<file path="config.mk">
export PLATFORM = asap7
export DESIGN_NAME = key_io_device
export DESIGN_NICKNAME = d
export VERILOG_FILES = /design/src/rtl/key_io_device.sv
export SDC_FILE = /design/constraint.sdc
export NUM_CORES = 1
export LEC_CHECK = 0
export ABC_AREA = 1
export BUFFER_PORTS_ARGS = -buffer_cell BUFx2_ASAP7_75t_R
export CORE_MARGIN = 1
export CORE_UTILIZATION = 51
export CORNER = TC
export DETAILED_ROUTE_END_ITERATION = 16
export PLACE_DENSITY = 0.78
export REMOVE_ABC_BUFFERS = 1
export SYNTH_ARGS = -nofsm -noshare
export SYNTH_HDL_FRONTEND = slang
export SYNTH_SLANG_ARGS = --single-unit
</file>
<file path="constraint.sdc">
# times in ps, capacitances in fF
create_clock -name clk -period 270 [get_ports clk]
set_clock_uncertainty 20 [all_clocks]
set_input_delay 54 -clock clk [delete_from_list [all_inputs] [get_ports clk]]
set_output_delay 54 -clock clk [all_outputs]
set_load 5 [all_outputs]
</file>
<file path="src/rtl/key_io_device.sv">
// Memory-mapped push-button peripheral: synchronizes and debounces four
// active-low keys, latches a ready/overrun status and raises an interrupt.
module key_io_device #(
  parameter int               DBITS           = 32,
  parameter logic [DBITS-1:0] ADDR_KEY        = 32'hF0000010,
  parameter logic [DBITS-1:0] ADDR_KCTRL      = 32'hF0000110,
  parameter logic [15:0]      DEBOUNCE_CYCLES = 16'd50000
) (
  input  logic             clk,
  input  logic             reset,
  input  logic [3:0]       KEY,
  input  logic [DBITS-1:0] addr,
  input  logic             rdEn,
  input  logic             wrtEn,
  input  logic [DBITS-1:0] dataIn,
  output logic [DBITS-1:0] dataOut,
  output logic             hit,
  output logic             intr
);

  localparam logic [15:0] LAST_CNT = DEBOUNCE_CYCLES - 16'd1;

  logic [3:0]       r_sync1;
  logic [3:0]       r_sync2;
  logic [3:0]       r_key_state;
  logic [3:0][15:0] r_cnt;
  logic             r_ready;
  logic             r_overrun;
  logic             r_ie;

  logic [3:0]       w_accept;
  logic             w_change;
  logic             w_key_rd;
  logic             w_ctrl_rd;
  logic             w_ctrl_wr;
  logic [DBITS-1:0] w_key_word;
  logic [DBITS-1:0] w_ctrl_word;
  logic             w_unused;

  // Bus access is strobe based: rdEn/wrtEn are single-cycle requests that
  // complete in the cycle they are asserted; there is no back-pressure.
  assign w_key_rd  = rdEn  && (addr == ADDR_KEY);
  assign w_ctrl_rd = rdEn  && (addr == ADDR_KCTRL);
  assign w_ctrl_wr = wrtEn && (addr == ADDR_KCTRL);

  always_ff @(posedge clk) begin
    if (reset) begin
      r_sync1 <= 4'b0;
      r_sync2 <= 4'b0;
    end else begin
      r_sync1 <= ~KEY;
      r_sync2 <= r_sync1;
    end
  end

  always_comb begin
    w_accept = 4'b0;
    for (int i = 0; i < 4; i++) begin
      w_accept[i] = (r_sync2[i] != r_key_state[i]) && (r_cnt[i] >= LAST_CNT);
    end
  end

  assign w_change = |w_accept;

  // Counter only runs while the sample disagrees with the accepted state.
  always_ff @(posedge clk) begin
    if (reset) begin
      r_key_state <= 4'b0;
      r_cnt       <= '0;
    end else begin
      for (int i = 0; i < 4; i++) begin
        if (r_sync2[i] == r_key_state[i]) begin
          r_cnt[i] <= 16'd0;
        end else if (w_accept[i]) begin
          r_key_state[i] <= r_sync2[i];
          r_cnt[i]       <= 16'd0;
        end else if (r_cnt[i] != 16'hFFFF) begin
          r_cnt[i] <= r_cnt[i] + 16'd1;
        end
      end
    end
  end

  // A new key event always wins over a clearing read or write.
  always_ff @(posedge clk) begin
    if (reset) begin
      r_ready   <= 1'b0;
      r_overrun <= 1'b0;
      r_ie      <= 1'b0;
    end else begin
      if (w_change) begin
        r_ready <= 1'b1;
      end else if (w_key_rd) begin
        r_ready <= 1'b0;
      end

      if (w_change && r_ready && !w_key_rd) begin
        r_overrun <= 1'b1;
      end else if (w_ctrl_wr && !dataIn[2]) begin
        r_overrun <= 1'b0;
      end

      if (w_ctrl_wr) begin
        r_ie <= dataIn[8];
      end
    end
  end

  assign w_key_word  = {{(DBITS-4){1'b0}}, r_key_state};
  assign w_ctrl_word = {{(DBITS-9){1'b0}}, r_ie, 5'b0, r_overrun, 1'b0, r_ready};

  always_comb begin
    dataOut = '0;
    if (w_key_rd) begin
      dataOut = w_key_word;
    end else if (w_ctrl_rd) begin
      dataOut = w_ctrl_word;
    end
  end

  assign hit  = (addr == ADDR_KEY) || (addr == ADDR_KCTRL);
  assign intr = r_ready && r_ie;

  assign w_unused = ^{dataIn[DBITS-1:9], dataIn[7:3], dataIn[1:0]};

endmodule

</file>
-- Word level (Yosys, flattened, before mapping)
Index checks and enable logic that the tools add are counted.
- bits in registers: 79
- bits of input ports: 72
- logic and storage cells: 71
- add/subtract/negate cells: 4
- magnitude comparators: 4
- equal/unequal tests: 14
- mux-type cells: 6
- bitwise logic cells: 5
- reductions and logical operators: 25
- operators with widths (kind ; count):
    adder 16 x 1 -> 16 bit (second input constant) ; 4
    == test 32 bit (second input constant) ; 2
    >= comparator 16 bit (second input constant) ; 4
    inequality test 16 bit (second input constant) ; 4
    2-to-1 mux 9 bit ; 2
    OR reduction 3 bit ; 4
    logical AND 1 bit ; 11
    AND reduction 2 bit ; 4
    == test 1 bit ; 4
    2-to-1 mux 1 bit ; 4
    inequality test 1 bit ; 4
    NOT 1 bit ; 4
    NOT 4 bit ; 1
    nonzero test 2 bit ; 2
    OR reduction 4 bit ; 1
    logical NOT 1 bit ; 2
    logical OR 1 bit ; 1

-- Depth between registers and ports, before layout
Gate-level depths: netlist of run 1.
- word-level depth: 6
- mapped depth: 11
- depth with buffers taken out: 10

-- Worst setup path after synthesis of run 1
Ideal clock, no wire load.
- path kind: input to output
- start: in addr[28]
- end: out dataOut[0]
- arrival: 244.7 ps
- data required time: 196.0 ps
- path slack: -48.7 ps
- stages on the path: 8
- path buffers: 0
- cells stage by stage: AND2x2 -> NAND3x1 -> NOR2x1 -> NAND2x1 -> NOR2x1 -> INVx1 -> OR3x1 -> OAI21x1
- cells in the longest elaborated chain, start to end: 4
- elaborated cells between the ends (all ways): 6
- ends and longest elaborated chain (element ; line ; text):
    start: declaration ; 12 ; input logic [DBITS-1:0] addr,
    == test 32 bit ; 43 ; assign w_ctrl_rd = rdEn && (addr == ADDR_KCTRL);
    logical AND 1 bit ; 43 ;
    2-to-1 mux 9 bit ; 116 ; end else if (w_ctrl_rd) begin
    2-to-1 mux 9 bit (*) ; 114 ; if (w_key_rd) begin
    end: declaration ; 16 ; output logic [DBITS-1:0] dataOut,
Every way passes the cells marked *; elsewhere a longest branch is shown, timed or not.

-- Final worst setup path of run 1
- start: in addr[11]
- end: out dataOut[2]
Same word-level chain as after synthesis.

==> reports/metrics.cfg, run 1 <==
[power]
combPwrFrac_pct=9.9
power.internal_uw=524
p_sw_uw=156
sw_frac_of_total_pct=22.9
powerDensity_nw_per_um2=7600
clkPwrFrac_pct=39.1
seq_power_share_pct=51.0
p_leak_uw=0.0903
ir_drop_v=0.00397

[logic_synthesis]
syn_avg_cell_area_um2=0.129
synthMostInstantiatedCell=NOR2x1
synth_largest_type_area_fraction_pct=32.6
synth_top_area_cell=DFFHQNx1
synth_flop_cell=DFFHQNx1
synthTopCellsByArea=DFFHQNx1, AOI21x1, NOR2x1
synth-compound-area-share_pct=16.3
yosys_warnings=1
synth_comb_area_leader=simple AND/OR/NAND/NOR gates
ys_seq_elements=79
synth-xor-area-share_pct=11.8
syn-cell-area_um2=70.7
synth_simple_gate_area_share_pct=29.6
synthAdderAreaFrac_pct=0
synth_commonest_cells=NOR2x1, DFFHQNx1, AOI21x1
yosys.cell_types.count=33
ys_async_sr_fraction_pct=0
yosysSeqAreaShare_pct=32.6
postSynthCellCount=547

[cts]
clockRootBuffer=BUFx4
clk_pin_slew_ps=23
clock_latency_ps=64
clkSinkCount=79
clk_path_buf_depth=2
cts-htree-levels=3
cts_tree=done
cts-buffers-inserted=9

[sta]
worst_slew_pin_slew_ps=99.0
finalWorstPathRequiredPeriod_ps=305
drv_slew=0
finalHoldViolations=0
holdWs_ps=6.62
max_slew_margin_pct=69.1
setup_viol=13
period_share_pct=113
fmax_mhz=3280
setup_slack_ps=-34.8
rsz0062_at_grt=true

[finish]
area_growth_pct=26.5
final_nets=792
fillers=626
n_antenna_cell=0
fin_area_um2=89.5
drive_gt1_share_pct=41.4

[worst_setup_path]
cp-startpoint=addr[11]
end_kind=output pin
cp_slowest_cell=OR3x1
crit_buf_inv=4
path_class=in -> out
cp_data_required_time_ps=196
cp.arrival_ps=231
path_delay_family=simple AND/OR/NAND/NOR gates
slowest_delay_ps=38
setup.worst_path.start_class=input pin
crit_chain=BUFx3 -> INVx2 -> AND4x1 -> NAND2x1 -> NOR2x1 -> INVx2 -> OR3x1 -> OAI21x1 -> BUFx3
critical_path_peak_fanout=3
r2r-start=r_cnt[1]

[floorplanning]
start_util_pct=52.0
coreArea_um2=136
die-area_um2=190
die_w_um=13.8
num_io_pins=106
die_h_um=13.8
rows=43

[min_path]
min-delay-start=wrtEn
worstHoldPathType=in -> reg

[place]
io_buffers=48
dp_hpwl_um=892
place_area_um2=81.9
gp_congestion=0.546

[routing]
firstDrtPassIters=3
wl_um=1200
ant_nets=0
wl_m2_um=435
post_drt_via_cell_ratio=5.85
routedWlPerCell_um=1.47
drtIter0Drc=45
wl_m3_um=609
vias=4745
wl_m4_um=123
drc=0

[grt]
grt_pass1_vias=4763
grt_overflow=0
grt_util_m4_pct=4.23
grt_start_max_net_pins=16
track_usage_pct=7.67
top_usage_layer=M3
grt_use_m2_pct=15.0
grtUsagem3_pct=16.1
grt_pass1_wl_um=1960

[flow_run]
drv_cap=0

[status]
violations=negative setup slack
status=finished, violations left

worst paths after layout:
path,endpoint,slack (ps),cells past startpoint
worst max-delay path,dataOut[2],-35,9
worst min-delay path,r_ie,7,3
worst max register to register,r_cnt[8],-2,8
worst min register to register,r_sync2[2],30,1
kinds of logic after synthesis:
family | count (synthesis)
flops | 79
simple gates | 211
xor+xnor | 52
other cells | 1
buf+inv | 104
compound gates | 100
state kept, by name, summed over array words and instances, names as in the netlist:
name         count
r_sync2          4
r_overrun        1
r_ready          1
r_sync1          4
r_ie             1
r_cnt           64
r_key_state      4
layout make-up:
cell class,count,area [um^2],share of cell area (%)
tap,86,2.51,2.80
multi-input combinational,365,41.7,46.6
timing repair inverter,1,0.0875,0.0978
timing repair buffer,171,15.7,17.6
inverter,66,3.15,3.52
sequential,79,23.0,25.7
clock buffer,16,2.14,2.40
tie,27,1.18,1.32
layer usage:
metal  up-vias  part of all wire [%]
M1        2009                     -
M2        2531                    36
M3         177                    51
M4          28                    10
M5           0                   2.3
M6           0                     0
M7           -                     0
power by group through the flow:
stage	Sequential (uW)	Combinational, uW	Clock [uW]
final	347	67.4	266
after global routing	347	70.1	278
after CTS	347	62.4	268
after detailed placement	362	55.8	0
after global placement	362	55.1	0
after floorplan	362	29.7	0
worst min-delay path: stages:
cell,delay [ps]
BUFx2,16
NAND3x1,22
AOI21x1,12
cells in the final DEF, fill, tap and decap left out, types with 9 or more instances in the layout:
cell | Yosys | layout
OAI21x1 | 16 | 16
NOR2x1 | 84 | 81
BUFx4 | 0 | 9
BUFx6f | 5 | 11
NAND2x1 | 53 | 51
XOR2x2 | 38 | 38
NAND2x2 | 7 | 9
BUFx2 | 28 | 34
AOI21x1 | 74 | 74
TIELOx1 | 1 | 27
DFFHQNx1 | 79 | 79
XNOR2x2 | 14 | 14
BUFx3 | 0 | 123
AND2x2 | 11 | 9
OR3x1 | 10 | 11
INVx1 | 61 | 56
NOR2x2 | 9 | 12
metrics by stage:
step / cells / setup TNS, ps / utilization (%) / total power [uW] / setup slack [ps]
final: 811 / -142 / 65.8 / 680 / -34.8
after detailed placement: 756 / -293 / 60.2 / 418 / -47.1
after floorplan: 535 / -939 / - / 392 / -48.7
after global placement: 756 / -245 / 60.2 / 417 / -44.8
after global routing: 811 / -300 / 65.8 / 695 / -40.8
after CTS: 787 / -147 / 63.3 / 677 / -39.7
timing repair:
action,CTS,global route
setup buffers,6,21
endpoints found under the setup margin,42,68
pin swaps,18,55
endpoints found under the hold margin,6,0
resized for setup,34,34
gates cloned,0,4
hold buffers,10,0
(Power assumes the default switching activity.)
==> inputs of run 2 (changes only) <==
- ABC_AREA: 1 -> 0
- CORE_UTILIZATION: 51 -> 50
- REMOVE_ABC_BUFFERS: 1 -> unset
==> run 2 against run 1 <==
Compared with the run above:
- the flow still finishes with violations (negative setup slack)
- fmax shrank 0.82%
- non-clock buffer count grew 14
- sequential share of layout area grew 2.3 points
- first-iteration DRC count grew 89%
- synthesized area shrank 13%
- sequential power is essentially flat
- cell area shrank 8.1%
- die area shrank 10%
- clock power shrank 7%
- largest cell class unchanged
==> reports/metrics.cfg, run 2 <==
[floorplanning]
die_h_um=13.1  ; was 13.8 um
num_io_pins=106  ; unchanged
coreArea_um2=119  ; was 136 um^2
die-area_um2=171  ; was 190 um^2
die_w_um=13.1  ; was 13.8 um
rows=40  ; was 43
start_util_pct=51.5  ; was 52.0%

[finish]
final_core_util_pct=69.1  ; was 65.8%
final_nets=734  ; was 792
largest_register_ffs=64  ; unchanged
top_register=r_cnt  ; unchanged
fillers=569  ; was 626
multi_input_area_um2=34.6  ; was 41.7 um^2
layout_commonest_cell=BUFx3  ; unchanged
final_cell_mix=BUFx3, DFFHQNx1, INVx1, BUFx2, NOR2x1  ; was BUFx3, NOR2x1, DFFHQNx1, AOI21x1, INVx1
seqCellArea_um2=23.0  ; unchanged
n_antenna_cell=0  ; unchanged
area_growth_pct=34.2  ; was 26.5%
drive_gt1_share_pct=47.3  ; was 41.4%

[cts]
clk_pin_slew_ps=23  ; about the same
clock_latency_ps=65  ; was 64 ps
cts-htree-levels=3  ; unchanged
cts-buffers-inserted=9  ; unchanged
clockRootBuffer=BUFx4  ; unchanged
clkSinkCount=79  ; unchanged
clk_path_buf_depth=2  ; unchanged
cts_tree=done  ; unchanged

[grt]
track_usage_pct=8.65  ; was 7.67%
grt_start_max_net_pins=13  ; was 16
grt_pass1_vias=4811  ; was 4763
grt_overflow=0  ; unchanged
grt_pass1_wl_um=1960  ; about the same

[sta]
setup_slack_ps=-37.3  ; was -34.8 ps
finalHoldViolations=0  ; unchanged
finalWorstPathRequiredPeriod_ps=307  ; was 305 ps
setup_viol=28  ; was 13
rsz0062_at_grt=true  ; unchanged
fmax_mhz=3250  ; was 3280 MHz
max_slew_margin_pct=85.6  ; was 69.1%
drv_slew=0  ; unchanged
period_share_pct=114  ; was 113%
worst_slew_pin_slew_ps=46.1  ; was 99.0 ps

[routing]
drc=0  ; unchanged
wl_m3_um=637  ; was 609 um
post_drt_via_cell_ratio=6.50  ; was 5.85
drtIter0Drc=85  ; was 45
wl_m2_um=433  ; was 435 um
vias=4850  ; was 4745
routedWlPerCell_um=1.63  ; was 1.47 um
ant_nets=0  ; unchanged
wl_m4_um=79  ; was 123 um
wl_um=1220  ; was 1200 um
firstDrtPassIters=2  ; was 3

[place]
pre_cts_ws_ps=-45.3  ; was -47.1 ps
dp_hpwl_um=904  ; was 892 um
io_buffers=48  ; unchanged
gp_congestion=0.533  ; was 0.546

[logic_synthesis]
yosys_warnings=1  ; unchanged
yosysSeqAreaShare_pct=37.6  ; was 32.6%
ys_async_sr_fraction_pct=0  ; unchanged
synth_commonest_cells=DFFHQNx1, BUFx2, INVx1  ; was NOR2x1, DFFHQNx1, AOI21x1
synth_top_area_cell=DFFHQNx1  ; unchanged
postSynthCellCount=483  ; was 547
syn-cell-area_um2=61.3  ; was 70.7 um^2
syn_avg_cell_area_um2=0.127  ; was 0.129 um^2
synth_largest_type_area_fraction_pct=37.6  ; was 32.6%
synth_flop_cell=DFFHQNx1  ; unchanged
yosys.cell_types.count=33  ; unchanged
synthTopCellsByArea=DFFHQNx1, OA211x2, OAI21x1  ; was DFFHQNx1, AOI21x1, NOR2x1
ys_seq_elements=79  ; unchanged
synthMostInstantiatedCell=DFFHQNx1  ; was NOR2x1

[worst_setup_path]
path_class=in -> out  ; unchanged
critical_path_peak_fanout=6  ; was 3
end_kind=output pin  ; unchanged
crit_chain=BUFx2 -> OR4x1 -> NOR2x1 -> AND5x2 -> OA211x2 -> BUFx6f  ; was BUFx3 -> INVx2 -> AND4x1 -> NAND2x1 -> NOR2x1 -> INVx2 -> OR3x1 -> OAI21x1 -> BUFx3
cp_slowest_cell=AND5x2  ; was OR3x1
setup.worst_path.start_class=input pin  ; unchanged
cp_data_required_time_ps=196  ; about the same
slowest_delay_ps=48  ; was 38 ps
cp.arrival_ps=233  ; was 231 ps

[power]
p_leak_uw=0.0934  ; was 0.0903 uW
powerDensity_nw_per_um2=7850  ; was 7600 nW/um^2
ir_drop_v=0.00803  ; was 0.00397 V

[status]
violations=negative setup slack  ; unchanged
status=finished, violations left  ; unchanged

[flow_run]
drv_cap=0  ; unchanged

[min_path]
worstHoldPathType=in -> reg  ; unchanged

run 2: power by group:
part / leakage, uW / switching [uW] / internal (uW)
registers: 0.0173 / 1.37 / 346
clock network: 0.00252 / 116 / 131
logic: 0.0735 / 26.8 / 24.1
run 2: final timing paths:
| path | startpoint | end | slack (ps) | cells past startpoint |
|---|---|---|---|---|
| max | addr[11] | dataOut[0] | -37 | 6 |
| min | dataIn[2] | r_overrun | 7 | 4 |
| max reg2reg | r_cnt[2] | r_cnt[14] | -19 | 5 |
| min reg2reg | r_sync1[1] | r_sync2[1] | 27 | 1 |
run 2: final cells by class:
| class | instances | area share (%) |
|---|---|---|
| sequential | 79 | 28.0 |
| inverter | 37 | 1.97 |
| clock inverter | 1 | 0.0887 |
| tie | 27 | 1.44 |
| tap | 80 | 2.84 |
| multi-input combinational | 323 | 42.1 |
| timing repair buffer | 185 | 21.3 |
| clock buffer | 14 | 2.27 |
run 2: per-layer routing:
| layer | vias to the layer above | part of all wire (%) | track usage [%] |
|---|---|---|---|
| M7 | - | 0 | 0 |
| M6 | 0 | 0 | 0 |
| M5 | 0 | 5.6 | 3.49 |
| M4 | 76 | 6.5 | 2.29 |
| M3 | 232 | 52 | 18.8 |
| M2 | 2556 | 36 | 17.4 |
| M1 | 1986 | - | - |
run 2: what timing repair did:
item,in CTS,in global routing
endpoints found under the setup margin,50,52
pin swaps,49,45
setup buffers,14,7
hold buffers,9,1
endpoints found under the hold margin,5,1
gates cloned,1,1
gates resized for setup,56,17
run 2: stage by stage:
stage | power, uW | TNS, ps | area, um^2 | cells | hold slack, ps
2_1_floorplan | 393 | -383 | 63.2 | 509 | 28.9
3_3_place_gp | 402 | -459 | 75.1 | 700 | 29.3
3_5_place_dp | 402 | -529 | 75.1 | 700 | 29.3
4_1_cts | 644 | -283 | 80.7 | 737 | 0.319
5_1_grt | 660 | -549 | 82.2 | 746 | 4.93
6_report | 645 | -324 | 82.2 | 746 | 6.74
run 2: critical path, delay by kind of cell:
family / cells / cell delay, ps
AND/OR/NAND/NOR: 3 / 108
buffers and inverters: 2 / 36
AO/OA/AOI/OAI: 1 / 34
run 2: kinds of logic after synthesis:
kind of cell,synth area share [%]
AO/OA/AOI/OAI,17.7
XOR/XNOR,4.31
buffers and inverters,8.26
flip-flops,37.6
other,0.0714
AND/OR/NAND/NOR,32.0
==> inputs of run 3 (changes only) <==
- ABC_AREA: 0 -> 1
- CORE_UTILIZATION: 50 -> 51
==> run 3 against run 2 <==
Compared with the run above:
- final cell count increased by 7.6%
- clock power decreased by 19%
- sequential power about the same
- die area increased by 11%
- hold slack got worse by 0.59 ps
- the flow still finishes with violations (negative setup slack)
- core utilization decreased by 4.1 points
- combinational power increased by 30%
- count of clock-buffer cells in the layout decreased by 2
- sequential share of layout area decreased by 2.0 points
- fmax increased by 0.67%
- non-clock buffer count decreased by 22
- total power decreased by 5.0%
==> reports/metrics.cfg, run 3 (same netlist as run 1, synthesis figures left out) <==
[floorplanning]
rows=43  ; was 40
start_util_pct=52.0  ; was 51.5%
die_h_um=13.8  ; was 13.1 um
die_w_um=13.8  ; was 13.1 um
coreArea_um2=136  ; was 119 um^2
die-area_um2=190  ; was 171 um^2
num_io_pins=106  ; unchanged

[cts]
cts-htree-levels=3  ; unchanged
clock_latency_ps=65  ; about the same
clkSinkCount=79  ; unchanged
cts_tree=done  ; unchanged
cts-buffers-inserted=9  ; unchanged
clk_path_buf_depth=2  ; unchanged
clk_pin_slew_ps=22  ; was 23 ps
clockRootBuffer=BUFx4  ; unchanged

[routing]
wl_m4_um=98  ; was 79 um
routedWlPerCell_um=1.46  ; was 1.63 um
vias=4638  ; was 4850
post_drt_via_cell_ratio=5.78  ; was 6.50
drc=0  ; unchanged
drtIter0Drc=61  ; was 85
wl_m3_um=603  ; was 637 um
ant_nets=0  ; unchanged
firstDrtPassIters=3  ; was 2
wl_um=1170  ; was 1220 um
wl_m2_um=432  ; was 433 um

[worst_setup_path]
setup.worst_path.start_class=input pin  ; unchanged
crit_chain=BUFx2 -> NOR2x1 -> NAND2x1 -> NOR2x1 -> NAND2x1 -> NOR2x2 -> INVx2 -> OR3x1 -> OAI21x1 -> BUFx3  ; was BUFx2 -> OR4x1 -> NOR2x1 -> AND5x2 -> OA211x2 -> BUFx6f
cp.arrival_ps=231  ; was 233 ps
critical_path_peak_fanout=3  ; was 6
cp_slowest_cell=OR3x1  ; was AND5x2
cp_data_required_time_ps=196  ; about the same
path_class=in -> out  ; unchanged
end_kind=output pin  ; unchanged
slowest_delay_ps=38  ; was 48 ps

[power]
power.internal_uw=457  ; was 500 uW
sw_frac_of_total_pct=25.5  ; was 22.4%
powerDensity_nw_per_um2=6930  ; was 7850 nW/um^2
seq_power_share_pct=56.6  ; was 53.8%
ir_drop_v=0.00315  ; was 0.00803 V
clkPwrFrac_pct=32.5  ; was 38.3%
combPwrFrac_pct=10.8  ; was 7.9%
p_leak_uw=0.0873  ; was 0.0934 uW
p_sw_uw=156  ; was 145 uW

[finish]
top_register=r_cnt  ; unchanged
layout_commonest_cell=BUFx3  ; unchanged
seqCellArea_um2=23.0  ; unchanged
fillers=658  ; was 569
drive_gt1_share_pct=41.4  ; was 47.3%
area_growth_pct=25.0  ; was 34.2%
final_nets=785  ; was 734
final_cell_mix=BUFx3, DFFHQNx1, NOR2x1, AOI21x1, INVx1  ; was BUFx3, DFFHQNx1, INVx1, BUFx2, NOR2x1
n_antenna_cell=0  ; unchanged
largest_register_ffs=64  ; unchanged
multi_input_area_um2=42.3  ; was 34.6 um^2

[sta]
finalWorstPathRequiredPeriod_ps=305  ; was 307 ps
fmax_mhz=3280  ; was 3250 MHz
setup_slack_ps=-35.3  ; was -37.3 ps
worst_slew_pin_slew_ps=99.5  ; was 46.1 ps
setup_tns_ps=-143  ; was -324 ps
rsz0062_at_grt=true  ; unchanged
drv_slew=0  ; unchanged
finalHoldViolations=0  ; unchanged
period_share_pct=113  ; was 114%
setup_viol=6  ; was 28
max_slew_margin_pct=68.9  ; was 85.6%

[grt]
grt_overflow=0  ; unchanged
grt_pass1_vias=4666  ; was 4811
track_usage_pct=7.69  ; was 8.65%
grt_pass1_wl_um=1950  ; was 1960 um
grt_start_max_net_pins=16  ; was 13

[status]
status=finished, violations left  ; unchanged
violations=negative setup slack  ; unchanged

[place]
pre_cts_ws_ps=-46.1  ; was -45.3 ps
dp_hpwl_um=892  ; was 904 um
gp_congestion=0.543  ; was 0.533
io_buffers=48  ; unchanged

[flow_run]
drv_cap=0  ; unchanged

[min_path]
worstHoldPathType=in -> reg  ; unchanged

-- run 3: cell types whose count changed in the layout (fill, tap and decap cells not counted), moves of 17 or more --
cell / change
INVx1: +19
NOR2x1: +45
AND3x1: -17
OA211x2: -25
XOR2x2: +37
NAND2x1: +29
AOI21x1: +68
OR4x1: -18
OR3x1: -17
-- run 3: area by class of cell --
type                       count  area share, %
tap                           86           2.84
sequential                    79           26.1
timing repair inverter         1         0.0989
clock inverter                 3          0.247
inverter                      66           3.58
tie                           27           1.34
clock buffer                  12           1.39
multi-input combinational    366           47.9
timing repair buffer         163           16.6
-- run 3: per-stage QoR --
step / total power [uW] / cells / area (um^2) / utilization, % / hold WS, ps
after floorplan: 402 / 573 / 72.3 / - / 28.9
after detailed placement: 419 / 759 / 82.4 / 60.6 / 29.2
after CTS: 613 / 786 / 85.9 / 63.1 / 2.51
final: 613 / 803 / 88.4 / 65.0 / 6.14
after global routing: 629 / 803 / 88.4 / 65.0 / 0.530
after global placement: 418 / 759 / 82.4 / 60.6 / 28.9
-- run 3: critical path: cells and delay by family --
kind	cells	cell delay [ps]
buffers and inverters	3	54
and+or+nand+nor	6	104
AOI/OAI and AO/OA	1	17
-- run 3: worst paths after layout --
kind	to	from	slack, ps	cells after the start
worst max-delay path	dataOut[0]	addr[21]	-35	10
worst min-delay path	r_ie	wrtEn	6	3
worst max register to register	r_cnt[7]	r_cnt[0]	1	8
worst min register to register	r_sync2[3]	r_sync1[3]	25	1
-- run 3: power by group through the flow --
stage	registers (uW)	clock network, uW	logic (uW)
2_1_floorplan	362	0	39.4
3_3_place_gp	362	0	56.2
3_5_place_dp	362	0	56.8
4_1_cts	347	202	63.1
5_1_grt	347	212	69.3
6_report	347	199	66.4
-- run 3: routing by layer --
layer / track usage (%) / part of all wire, % / up-vias
M6: 0 / 0 / 0
M5: 3.05 / 3.0 / 0
M7: 0 / 0 / -
M1: - / - / 1995
M3: 16.0 / 52 / 171
M2: 14.9 / 37 / 2429
M4: 3.46 / 8.4 / 43
-- run 3: repair_timing --
action                                 CTS  global route
gates resized for setup                 37            30
gates cloned                             1             4
setup buffers                            1            14
setup endpoints to repair               23            63
endpoints found under the hold margin    6             0
pin swaps                               18            21
hold buffers                            10             0
